**src/rtl/uart_fifo_tx_mgr_pkg.sv**
```systemverilog
// Shared UART TX manager definitions: FSM state encoding and datapath widths.
// Consumed by uart_fifo_tx_mgr (optional GAP state enabled by UART_TX_GAP_EN).
package uart_fifo_tx_mgr_pkg;

   localparam int unsigned BYTE_W = 8;
   localparam int unsigned CNT_W  = 16;
   localparam int unsigned CYC_W  = 24;

   typedef enum logic [2:0] {
      ST_IDLE  = 3'd0,
      ST_RD    = 3'd1,
      ST_WAIT  = 3'd2,
      ST_START = 3'd3,
      ST_SEND  = 3'd4,
      ST_GAP   = 3'd5
   } tx_state_e;

endpackage

```
**src/rtl/uart_fifo_tx_mgr.sv**
```systemverilog
// TX FIFO -> UART transmitter manager: pops a byte, starts the transmitter, waits for done.
// Define UART_TX_GAP_EN to insert GAP_CYC idle cycles after every completed byte.
module uart_fifo_tx_mgr
   import uart_fifo_tx_mgr_pkg::*;
#(
   parameter int unsigned      RD_LAT  = 1,
   parameter logic [CYC_W-1:0] TMO_CYC = 24'd1_000_000,
   parameter int unsigned      GAP_CYC = 16
) (
   input  logic              CLK,
   input  logic              RST,
   input  logic              En,
   input  logic              Empty_sig,
   output logic              RD_Req_sig,
   input  logic [BYTE_W-1:0] FIFO_RD_Dat,
   output logic [BYTE_W-1:0] Tx_Dat,
   output logic              TxStart,
   input  logic              TxDoneflg,
   input  logic              ErrClr,
   output logic              Busy,
   output logic              Err,
   output logic [CNT_W-1:0]  TxCnt
);

   localparam logic [CYC_W-1:0] LAT_LAST = CYC_W'(RD_LAT - 1);
   localparam logic [CYC_W-1:0] TMO_LAST = TMO_CYC - CYC_W'(1);
`ifdef UART_TX_GAP_EN
   localparam logic [CYC_W-1:0] GAP_LAST = CYC_W'(GAP_CYC - 1);
`else
   logic gap_cyc_unused;
   assign gap_cyc_unused = (GAP_CYC != 0);
`endif

   tx_state_e         state_q, state_d;
   logic [CYC_W-1:0]  cyc_q, cyc_d;
   logic              rd_req_d, start_d, busy_d, err_d;
   logic [BYTE_W-1:0] dat_d;
   logic [CNT_W-1:0]  cnt_d;

   // One counter serves read latency, done timeout and inter-byte gap; each state clears it on entry.
   always_comb begin
      state_d  = state_q;
      cyc_d    = cyc_q;
      rd_req_d = 1'b0;
      start_d  = 1'b0;
      dat_d    = Tx_Dat;
      cnt_d    = TxCnt;
      err_d    = Err & ~ErrClr;
      case (state_q)
         ST_IDLE: begin
            if (En && !Empty_sig) begin
               state_d  = ST_RD;
               rd_req_d = 1'b1;
            end
         end
         ST_RD: begin
            state_d = ST_WAIT;
            cyc_d   = '0;
         end
         ST_WAIT: begin
            cyc_d = cyc_q + CYC_W'(1);
            if (cyc_q == LAT_LAST) begin
               dat_d   = FIFO_RD_Dat;
               start_d = 1'b1;
               state_d = ST_START;
            end
         end
         ST_START: begin
            state_d = ST_SEND;
            cyc_d   = '0;
         end
         ST_SEND: begin
            cyc_d = cyc_q + CYC_W'(1);
            // Done takes priority over a timeout expiring in the same cycle.
            if (TxDoneflg) begin
               cnt_d = TxCnt + CNT_W'(1);
`ifdef UART_TX_GAP_EN
               state_d = ST_GAP;
               cyc_d   = '0;
`else
               state_d = ST_IDLE;
`endif
            end else if (cyc_q == TMO_LAST) begin
               err_d   = 1'b1;
               state_d = ST_IDLE;
            end
         end
`ifdef UART_TX_GAP_EN
         ST_GAP: begin
            cyc_d = cyc_q + CYC_W'(1);
            if (cyc_q == GAP_LAST) begin
               state_d = ST_IDLE;
            end
         end
`endif
         default: state_d = ST_IDLE;
      endcase
      busy_d = (state_d != ST_IDLE);
   end

   always_ff @(posedge CLK or posedge RST) begin
      if (RST) begin
         state_q    <= ST_IDLE;
         cyc_q      <= '0;
         RD_Req_sig <= 1'b0;
         TxStart    <= 1'b0;
         Tx_Dat     <= '0;
         Busy       <= 1'b0;
         Err        <= 1'b0;
         TxCnt      <= '0;
      end else begin
         state_q    <= state_d;
         cyc_q      <= cyc_d;
         RD_Req_sig <= rd_req_d;
         TxStart    <= start_d;
         Tx_Dat     <= dat_d;
         Busy       <= busy_d;
         Err        <= err_d;
         TxCnt      <= cnt_d;
      end
   end

endmodule

```
**config.mk**
```make
export PLATFORM = asap7
export DESIGN_NAME = uart_fifo_tx_mgr
export DESIGN_NICKNAME = d
export VERILOG_FILES = /design/src/rtl/uart_fifo_tx_mgr_pkg.sv /design/src/rtl/uart_fifo_tx_mgr.sv
export SDC_FILE = /design/constraint.sdc
export NUM_CORES = 1
export LEC_CHECK = 0
export BUFFER_PORTS_ARGS = -buffer_cell BUFx3_ASAP7_75t_R
export CORE_ASPECT_RATIO = 0.6
export CORE_MARGIN = 1.5
export CORE_UTILIZATION = 59
export CORNER = WC
export DETAILED_ROUTE_END_ITERATION = 12
export PLACE_DENSITY_LB_ADDON = 0.1
export SYNTH_ARGS = -nofsm -noshare
export SYNTH_HDL_FRONTEND = slang
export SYNTH_SLANG_ARGS = --single-unit
export TNS_END_PERCENT = 1
```
**constraint.sdc**
```tcl
# times in ps, capacitances in fF
create_clock -name CLK -period 580 [get_ports CLK]
set_input_delay 29 -clock CLK [delete_from_list [all_inputs] [get_ports CLK]]
set_output_delay 29 -clock CLK [all_outputs]
set_load 2 [all_outputs]
```
# After elaboration in Yosys (flattened, before gate mapping)
# Index checks and enable logic that the tools add are counted.
# totals
regBits	55
input_bits	14
output_inout_bits	28
elab_cells	40
# classes
addsub	2
eq_ne	5
mux	13
bitwise	2
n_reduce_logical	10
# op_table
operator	count
case mux 24 bit (2 select lines)	1
adder 24 x 1 -> 24 bit (second input constant)	1
equality test 24 x 20 -> 1 bit (second input constant)	1
logical NOT 24 bit	1
adder 16 x 1 -> 16 bit (second input constant)	1
case mux 3 bit (5 select lines)	1
two-way mux 3 bit	4
two-way mux 1 bit	7
equality test 3 x 2 -> 1 bit (second input constant)	2
AND reduction 2 bit	2
OR reduction 2 bit	2
equality test 3 x 1 -> 1 bit (second input constant)	1
equality test 3 bit (second input constant)	1
logical NOT 3 bit	1
nonzero test 3 bit	1
nonzero test 2 bit	1
AND 1 bit	1
logical AND 1 bit	1
logical NOT 1 bit	1
NOT 1 bit	1

# Logic depth before layout (Yosys ltp)
# Gate-level depths: netlist of run 1.
# logic_depth
word_depth	5
depth_mapped	6
mapped_depth_nobuf	4

# Worst setup path after synthesis of run 1
# Ideal clock, no wire load.
# synth_timing
kind	register to register
startpoint	register cyc_q[11]
endpoint	register cyc_q[20]
setup_ps	38.6
arrival_ps	395.9
t_required_ps	541.4
slack_ps	145.5
path_stages_with_launch	6
path_buffers	1
synth_period_minus_slack_ps	434.5
cell_sequence	DFFASRHQNx1 OR5x1 OR4x2 BUFx12f OA31x2 NOR3x2
# synth_via
elab_chain_len	2
# synth_rtl
element	line_no	source
start: declaration	uart_fifo_tx_mgr.sv:35	logic [CYC_W-1:0] cyc_q, cyc_d;
start signal: assignment	uart_fifo_tx_mgr.sv:113	cyc_q <= cyc_d;
adder 24 x 1 -> 24 bit	uart_fifo_tx_mgr.sv:61, uart_fifo_tx_mgr.sv:73	
case mux 24 bit (2 select lines)	uart_fifo_tx_mgr.sv:49	case (state_q)
# No other way between the ends.
# A chain may end at the register's enable or synchronous reset.

# Worst setup path in the final report of run 1
# layout_timing
startpoint	register cyc_q[11]
endpoint	register cyc_q[23]
# The elaborated chain is that of the path after synthesis.

==> impl_metrics.ini, run 1 <==
[routing]
viasPerCell = 7.14
wl_um = 865
drcViolationCount = 0
drt-initial-drc-count = 66
dr.pass1.iters = 4
vias = 3236
wl_per_cell_um = 1.91
route.antenna.remaining_nets = 0

[global_routing]
grt_max_degree = 36
grt_pass1_wl_um = 1410
grt_pass1_vias = 2849
grt_overflow = 0
grtUsageTotal = 0.0764

[floorplan]
die_y_um = 9.80
coreArea_sq_um = 73.1
die_area_sq_um = 140
start_util = 0.621
num_io_pins = 42
rows = 24
die_w_um = 14.3

[placed_design]
dp_cells = 434
io_buffers = 41
hpwl_um = 668
place_congestion = 0.546

[finish]
stdcell_count = 453
area_delta_synth_final_pct = 17.4
layout_common_cells = DFFASRHQNx1, TIEHIx1, INVx1, BUFx3, OR4x1
num-fill-cells = 385
drive_gt1_frac = 0.301
nNetsFinal = 419
diodes = 0

[timing]
fin_crit_ps = 488
final-setup-viol-count = 0
fin_setup_tns_ps = 0
hold_ws_ps = -0.0497
relSlewSlack = 0.261
final.period_utilization = 0.841
slew_violations = 0
timing.fmax_mhz = 2050
hold_viol = 1
rsz0062_at_grt = false
worst_pin_slew_ps = 236
clock_skew_ps = 5.62

[power]
p_leak_nw = 526
peakVddDrop_mv = 3.94
powerDensity_mw_per_mm2 = 5140

[logic_synthesis]
synth_cell_types = 32
ys_ff_latch = 55
seq_area_frac_synth = 0.459
synth_area_per_cell_sq_um = 0.151
syn-instance-count = 301
syn-cell-area_sq_um = 45.4
yosysWarnings = 1

[setup_path]
cp.arrival_ps = 544
cp_max_fo = 14
cp-end-kind = flip-flop
cp-start-kind = flip-flop
path_class = flip-flop to flip-flop
required_ps = 636

[flow_run]
maxCapViolCount = 0

[cts]
clkTransAtPathRegs_ps = 43
cts_buffers = 5
numClockSinks = 55
cts_max_level = 2
cts_root_buf = BUFx4
clock_latency_ps = 86
cts_setup_buffers = 0
cts_tree = done
post_cts_resized = 0
clk_path_buf_depth = 2

[run_status]
violations = negative hold slack
status = complete, but fails checks

[worst_hold_path]
hold_class = primary input to flip-flop
[final timing paths]
check / from / to / slack, ps / cells past startpoint
max: cyc_q[11] / cyc_q[23] / 92 / 4
max reg2reg: cyc_q[11] / cyc_q[23] / 92 / 4
min reg2reg: Tx_Dat[2] / Tx_Dat[2] / 83 / 1
min: FIFO_RD_Dat[6] / Tx_Dat[6] / -0.05 / 4
max in group asynchronous: RST / cyc_q[13] / 411 / 4
min in group asynchronous: RST / TxCnt[10] / 14 / 3
[through the flow]
stage	util	cell area (sq um)	setup slack (ps)	power, mW
after floorplan	-	47.8	145	0.203
after global placement	0.708	51.8	107	0.232
after detailed placement	0.708	51.8	100	0.234
after CTS	0.727	53.2	94.8	0.274
after global routing	0.729	53.3	82.4	0.285
final	0.729	53.3	92.0	0.274
[area by class of cell]
| class | instances | area [sq um] | area share |
|---|---|---|---|
| clock inverters | 1 | 0.0729 | 0.00137 |
| clock buffers | 6 | 0.583 | 0.0109 |
| repair buffers | 57 | 4.77 | 0.0894 |
| multi-input cells | 185 | 21.2 | 0.398 |
| tie cells | 55 | 2.41 | 0.0451 |
| inverters | 46 | 2.03 | 0.0380 |
| well taps | 48 | 1.40 | 0.0262 |
| flip-flops and latches | 55 | 20.8 | 0.391 |
[report_power, final]
group          internal (mW)  switching (mW)  leakage [nW]
registers             0.0909          0.0178           120
clock network         0.0142          0.0263          10.3
logic                 0.0581          0.0665           395
total                  0.163           0.111           526
[timing repair]
action | CTS | global route
hold buffers | 10 | 2
setup endpoints to repair | 0 | 0
hold endpoints to repair | 40 | 2
[cells in the mapped netlist (all sizes together)]
| master | count | area, sq um |
|---|---|---|
| OA211 | 2 | 0.233 |
| TIEHI | 1 | 0.0437 |
| OA31 | 3 | 0.656 |
| AND3 | 12 | 1.09 |
| AOI21 | 9 | 1.05 |
| OAI21 | 13 | 1.52 |
| OR4 | 21 | 2.16 |
| OR3 | 19 | 1.66 |
| AND2 | 11 | 0.962 |
| OR2 | 10 | 0.875 |
| INV | 46 | 2.01 |
| AND5 | 8 | 0.933 |
| NAND2 | 3 | 0.321 |
| NAND3 | 2 | 0.321 |
| XNOR2 | 17 | 2.77 |
| OR5 | 10 | 1.17 |
| AND4 | 17 | 1.74 |
| XOR2 | 6 | 0.962 |
| AO21 | 9 | 0.802 |
| BUF | 14 | 1.31 |
| NOR2 | 9 | 0.846 |
| DFFASRHQN | 55 | 20.8 |
| NOR3 | 4 | 1.17 |
[flip-flops by register name, summed over array words and instances (netlist names)]
signal / cells
Busy: 1
Err: 1
RD_Req_sig: 1
TxCnt: 16
TxStart: 1
Tx_Dat: 8
cyc_q: 24
state_q: 3
[layer usage]
| layer | vias up | global-route usage | routed length [um] |
|---|---|---|---|
| M4 | 33 | 0.0233 | 111 |
| M2 | 1774 | 0.205 | 353 |
| M3 | 236 | 0.130 | 375 |
| M6 | 0 | 0 | 0 |
| M7 | - | 0 | 0 |
| M1 | 1193 | - | - |
| M5 | 0 | 0.0158 | 24 |
[kinds of logic (layout without fill, tap and decap cells)]
| family | Yosys count | in the layout | synth area share |
|---|---|---|---|
| DFF | 55 | 55 | 0.459 |
| AOI/OAI and AO/OA | 36 | 36 | 0.0937 |
| xor gates and xnor gates | 23 | 23 | 0.0821 |
| other | 1 | 55 | 0.000962 |
| buffers and inverters | 60 | 110 | 0.0731 |
| and+or+nand+nor | 126 | 126 | 0.291 |
[critical path: stages (launching register included)]
cell and delay [ps]:
DFFASRHQNx1 131, OR5x1 101, OR4x2 123, OR5x1 87, OAI21x1 16
No activity file was read; power rests on OpenSTA's default activity.
==> run 2: changes to the inputs <==
--- a/config.mk
+++ b/config.mk
@@ -5,10 +5,11 @@
 export SDC_FILE = /design/constraint.sdc
 export NUM_CORES = 1
 export LEC_CHECK = 0
+export ABC_AREA = 1
 export BUFFER_PORTS_ARGS = -buffer_cell BUFx3_ASAP7_75t_R
 export CORE_ASPECT_RATIO = 0.6
 export CORE_MARGIN = 1.5
-export CORE_UTILIZATION = 59
+export CORE_UTILIZATION = 60
 export CORNER = WC
 export DETAILED_ROUTE_END_ITERATION = 12
 export PLACE_DENSITY_LB_ADDON = 0.1
==> constraint.sdc (replaced) <==
# times in ps, capacitances in fF
create_clock -name CLK -period 510 [get_ports CLK]
set_input_delay 25.5 -clock CLK [delete_from_list [all_inputs] [get_ports CLK]]
set_output_delay 25.5 -clock CLK [all_outputs]
set_load 2 [all_outputs]
==> run 2 against run 1 <==
The flow now finishes without violations. Non-clock buffer count up 14. Sequential share of layout area shrank 5.0 points. Fmax grew 8.0%. Wire length grew 14%. Cell area increased by 15%. Critical path depth increased by 4. Combinational power up 41%.
==> impl_metrics.ini, run 2 <==
[timing]
relSlewSlack = 0.317
clock_skew_ps = 8.29
worst_pin_slew_ps = 219
fin_setup_tns_ps = 0
hold_viol = 0
rsz0062_at_grt = false
final-setup-viol-count = 0
final.period_utilization = 0.886
fin_crit_ps = 452
timing.fmax_mhz = 2210
slew_violations = 0

[setup_path]
crit_chain = NAND2x2, NOR2x2, NOR2x2, NAND2x2, INVx2, OAI21x1, AND2x2, AND2x4
cp.arrival_ps = 514
crit_slowest_cell = DFFASRHQNx1
path_class = flip-flop to flip-flop
required_ps = 572
slowest_delay_ps = 135
cp-start-kind = flip-flop
cp-end-kind = flip-flop
cp_max_fo = 6

[logic_synthesis]
ys.flop_type = DFFASRHQNx1
synthAdderAreaFrac = 0
synth-xor-area-share = 0.0437
yosysMostFrequentCell = INVx1
synth_top_area_frac = 0.405
synth_common_cells = INVx1, DFFASRHQNx1, NOR2x1
synth_comb_area_leader = simple AND/OR/NAND/NOR gates
synth_cell_types = 33
synth.area.top_cells = DFFASRHQNx1, NOR2x1, OAI21x1, INVx1, NAND3x1
yosysTopAreaCell = DFFASRHQNx1
synth-async-reset-ratio = 1.00
seq_area_frac_synth = 0.405
yosysWarnings = 1
synth_compound_gate_area_share = 0.119
syn-instance-count = 372
synth_area_per_cell_sq_um = 0.138
syn-cell-area_sq_um = 51.4
ys_ff_latch = 55
synth-simple-area-share = 0.353

[finish]
final_common_cell = INVx1
nNetsFinal = 510
reg_top3 = cyc_q x24, TxCnt x16, Tx_Dat x8
stdcell_count = 549
diodes = 0
top_register = cyc_q
area_delta_synth_final_pct = 19.0
largest_reg_flops = 24
layout_common_cells = INVx1, DFFASRHQNx1, TIEHIx1, NOR2x1, BUFx3
drive_gt1_frac = 0.304

[routing]
route.antenna.remaining_nets = 0
vias = 3598
dr.pass1.iters = 3
drcViolationCount = 0
top_layer = M5
viasPerCell = 6.55
wl_m3_um = 435
wl_per_cell_um = 1.79
drt-initial-drc-count = 60
wl_um = 982
m2_length_um = 411
dr_wl_m4_um = 117

[cts]
clock_latency_ps = 89
clk_path_buf_depth = 2
numClockSinks = 55
cts_buffers = 5
cts_root_buf = BUFx4
cts_max_level = 2
cts_tree = done
cts_setup_buffers = 0
clkTransAtPathRegs_ps = 51

[floorplan]
die_y_um = 10.2
rows = 26
num_io_pins = 42
die_w_um = 15.0
start_util = 0.614
die_area_sq_um = 152
coreArea_sq_um = 83.8

[placed_design]
place_congestion = 0.545
hpwl_um = 763
io_buffers = 41
dp_cells = 516

[power]
peakVddDrop_mv = 2.58
powerDensity_mw_per_mm2 = 5570
p_leak_nw = 654

[global_routing]
grt_pass1_wl_um = 1610
grtUsageTotal = 0.0815
grt_pass1_vias = 3314
grt_max_degree = 32
grt_overflow = 0

[flow_run]
maxCapViolCount = 0

[run_status]
status = finished, final reports clean

[worst_hold_path]
hold_class = primary input to asynchronous set/reset pin
run 2: cell types whose count changed after synthesis, sizes merged, moves of 14 or more:
cell	delta
XNOR2	-17
NAND3	+15
NOR2	+46
OAI21	+20
NAND2	+28
INV	+24
OR4	-18
OR3	-14
run 2: per-layer routing:
layer / global-route usage / vias up
M1: - / 1361
M2: 0.210 / 1961
M3: 0.150 / 255
M4: 0.0228 / 21
M5: 0.0144 / 0
M6: 0 / 0
M7: 0 / -
run 2: through the flow:
stage	instance area (sq um)	power, mW	hold slack, ps	util	setup WS, ps
after CTS	61.2	0.342	2.07	0.731	60.1
after global placement	58.4	0.286	37.6	0.697	77.6
after floorplan	53.8	0.259	15.1	-	76.6
after detailed placement	58.4	0.289	37.5	0.697	69.9
after global routing	61.2	0.354	4.08	0.731	43.6
final	61.2	0.341	5.38	0.731	58.1
run 2: report_power, final:
part | internal [mW] | switching, mW | total [mW]
Clock | 0.0170 | 0.0342 | 0.0512
Sequential | 0.0990 | 0.0144 | 0.113
Combinational | 0.0675 | 0.108 | 0.176
run 2: logic make-up after synthesis:
kind of cell / Yosys count
buf+inv: 78
simple gates: 171
other cells: 1
xor+xnor: 14
compound gates: 53
flops: 55
run 2: worst paths after layout:
kind                               to  cells after the start  slack [ps]        from
max in group asynchronous    cyc_q[5]                      4         342         RST
min in group CLK           state_q[0]                      5           5          En
min                          TxCnt[2]                      3           5         RST
max                         cyc_q[13]                      8          58  state_q[0]
max reg2reg                 cyc_q[13]                      8          58  state_q[0]
min reg2reg                 Tx_Dat[5]                      3          95   Tx_Dat[5]
run 2: worst max-delay path, delay by kind of cell, from the launching register on:
family          cells  cell delay, ps
buf+inv             1              32
compound gates      1              22
simple gates        6             233
flops               1             135
run 2: area by class of cell:
type	instances	area, sq um
multi-input cells	238	26.5
clock inverters	3	0.496
flip-flops and latches	55	20.8
clock buffers	5	0.510
fillers	450	22.5
well taps	52	1.52
repair buffers	71	5.79
tie cells	55	2.41
inverters	70	3.15
run 2: timing repair:
item / in CTS / in global routing
hold endpoints to repair: 43 / 0
hold buffers: 25 / 0
resized for setup: 0 / 0
==> run 3: changes to the inputs <==
--- a/config.mk
+++ b/config.mk
@@ -9,9 +9,10 @@
 export BUFFER_PORTS_ARGS = -buffer_cell BUFx3_ASAP7_75t_R
 export CORE_ASPECT_RATIO = 0.6
 export CORE_MARGIN = 1.5
-export CORE_UTILIZATION = 60
+export CORE_UTILIZATION = 31
 export CORNER = WC
 export DETAILED_ROUTE_END_ITERATION = 12
+export MAX_ROUTING_LAYER = M5
 export PLACE_DENSITY_LB_ADDON = 0.1
 export SYNTH_ARGS = -nofsm -noshare
 export SYNTH_HDL_FRONTEND = slang
==> run 3 against run 2 <==
Critical path depth decreased by 1. Largest power group unchanged. Final cell count grew 3.8%. Wire length is 8.8% higher. Setup slack worse by 20 ps. Sequential share of layout area shrank 0.25 points. Global-route usage is 1.4 points lower. Combinational power up 2%.
==> impl_metrics.ini, run 3 (same netlist as run 2, synthesis figures left out) <==
[setup_path]
slowest_delay_ps = 142
required_ps = 571
cp.depth = 7
worstRegToRegCells = 7
cp-end-kind = flip-flop
cp_top_family = simple AND/OR/NAND/NOR gates
crit_slowest_cell = DFFASRHQNx1
cp-start-kind = flip-flop
crit_buf_inv = 0
crit_chain = NAND2x2, NOR2x2, NAND2x2, NOR2x2, NAND3x1, NOR2x1, XOR2x2
cp.arrival_ps = 533
path_class = flip-flop to flip-flop
cp_max_fo = 9

[power]
powerDensity_mw_per_mm2 = 5580
peakVddDrop_mv = 3.00
netSwitchingFraction = 0.463
power.switching_mw = 0.159
pwr-share-clk = 0.149
intPower_mw = 0.184
power_frac_seq = 0.329
comb_power_share = 0.521
p_leak_nw = 656

[worst_hold_path]
hold_depth = 5
hold_class = primary input to flip-flop

[timing]
slew_violations = 0
final.period_utilization = 0.926
relSlewSlack = 0.279
worst_pin_slew_ps = 231
hold_ws_ps = 3.90
timing.fmax_mhz = 2120
fin_crit_ps = 472
clock_skew_ps = 7.84
rsz0062_at_grt = false
hold_viol = 0
fin_setup_tns_ps = 0
final-setup-viol-count = 0

[cts]
clkTransAtPathRegs_ps = 48
clock_latency_ps = 90
clk_path_buf_depth = 2
cts_max_level = 2
cts_tree = done
cts_root_buf = BUFx4
cts_buffers = 5
numClockSinks = 55
post_cts_resized = 0

[placed_design]
io_buffers = 41
hpwl_um = 817
place_congestion = 0.587
placed_area_sq_um = 59.0

[floorplan]
start_util = 0.319
num_io_pins = 42
die_y_um = 13.0
coreArea_sq_um = 161
die_w_um = 19.6
die_area_sq_um = 255
rows = 36

[routing]
viasPerCell = 6.12
vias = 3491
wl_per_cell_um = 1.87
drcViolationCount = 0
route.antenna.remaining_nets = 0
drt-initial-drc-count = 44
dr.pass1.iters = 3
wl_um = 1070

[global_routing]
m2_usage = 0.148
top_usage_layer = M2
grt_overflow = 0
use_m4 = 0.0132
grtUsageTotal = 0.0672
grt_pass1_vias = 3149
grt_max_degree = 48
gr-usage-m3 = 0.0800
grt_pass1_wl_um = 1660

[finish]
design_area_sq_um = 61.7
reg_top3 = cyc_q x24, TxCnt x16, Tx_Dat x8
area_delta_synth_final_pct = 19.9
drive_gt1_frac = 0.305
diodes = 0
layout_common_cells = INVx1, DFFASRHQNx1, TIEHIx1, NOR2x1, BUFx3
largest_reg_flops = 24
top_register = cyc_q
nNetsFinal = 511
num-fill-cells = 878
final_common_cell = INVx1

[flow_run]
maxCapViolCount = 0

[run_status]
status = finished, final reports clean
==> run 3: path summary, 6_finish.rpt <==
kind	startpoint	to	slack [ps]
setup / recovery	state_q[0]	TxCnt[10]	38
hold / removal	En	state_q[0]	4
setup reg to reg	state_q[0]	TxCnt[10]	38
hold reg to reg	Tx_Dat[3]	Tx_Dat[3]	95
max in group asynchronous	RST	Tx_Dat[2]	365
min in group asynchronous	RST	TxCnt[2]	8
==> run 3: worst reg2reg max path, delay by kind of cell, from the launching register on <==
| family | cells | stage delay, ps |
|---|---|---|
| simple gates | 6 | 251 |
| flops | 1 | 142 |
| xor+xnor | 1 | 53 |
==> run 3: final cells by class <==
type	instances	area, sq um	area share
clock buffer	6	0.583	0.00945
clock inverter	2	0.204	0.00331
inverter	70	3.16	0.0513
multi-input combinational	238	26.5	0.430
sequential	55	20.8	0.338
tap	72	2.10	0.0340
tie	55	2.41	0.0390
timing repair buffer	72	5.86	0.0950
==> run 3: what timing repair did <==
action / CTS / global route
setup buffers: 0 / 0
hold endpoints to repair: 62 / 1
hold buffers: 25 / 1
==> run 3: per-layer routing <==
layer	wire, um	part of all wire	up-vias
M7	0	0	-
M6	0	0	0
M5	34	0.032	0
M4	45	0.042	36
M3	401	0.38	130
M2	586	0.55	1962
M1	-	-	1363
==> run 3: power groups by stage <==
stage | registers [mW] | clock network, mW | logic [mW]
floorplan | 0.115 | 0 | 0.144
CTS | 0.113 | 0.0538 | 0.181
global placement | 0.116 | 0 | 0.177
detailed placement | 0.116 | 0 | 0.178
global route | 0.115 | 0.0568 | 0.190
finish | 0.113 | 0.0515 | 0.180
==> run 3: stage by stage <==
stage | instances | worst slack (ps) | total power [mW] | util
2_1_floorplan | 426 | 76.6 | 0.259 | -
6_report | 570 | 37.9 | 0.344 | 0.383
3_3_place_gp | 536 | 55.8 | 0.293 | 0.366
4_1_cts | 569 | 38.9 | 0.349 | 0.382
3_5_place_dp | 536 | 47.5 | 0.294 | 0.366
5_1_grt | 570 | 22.3 | 0.362 | 0.383
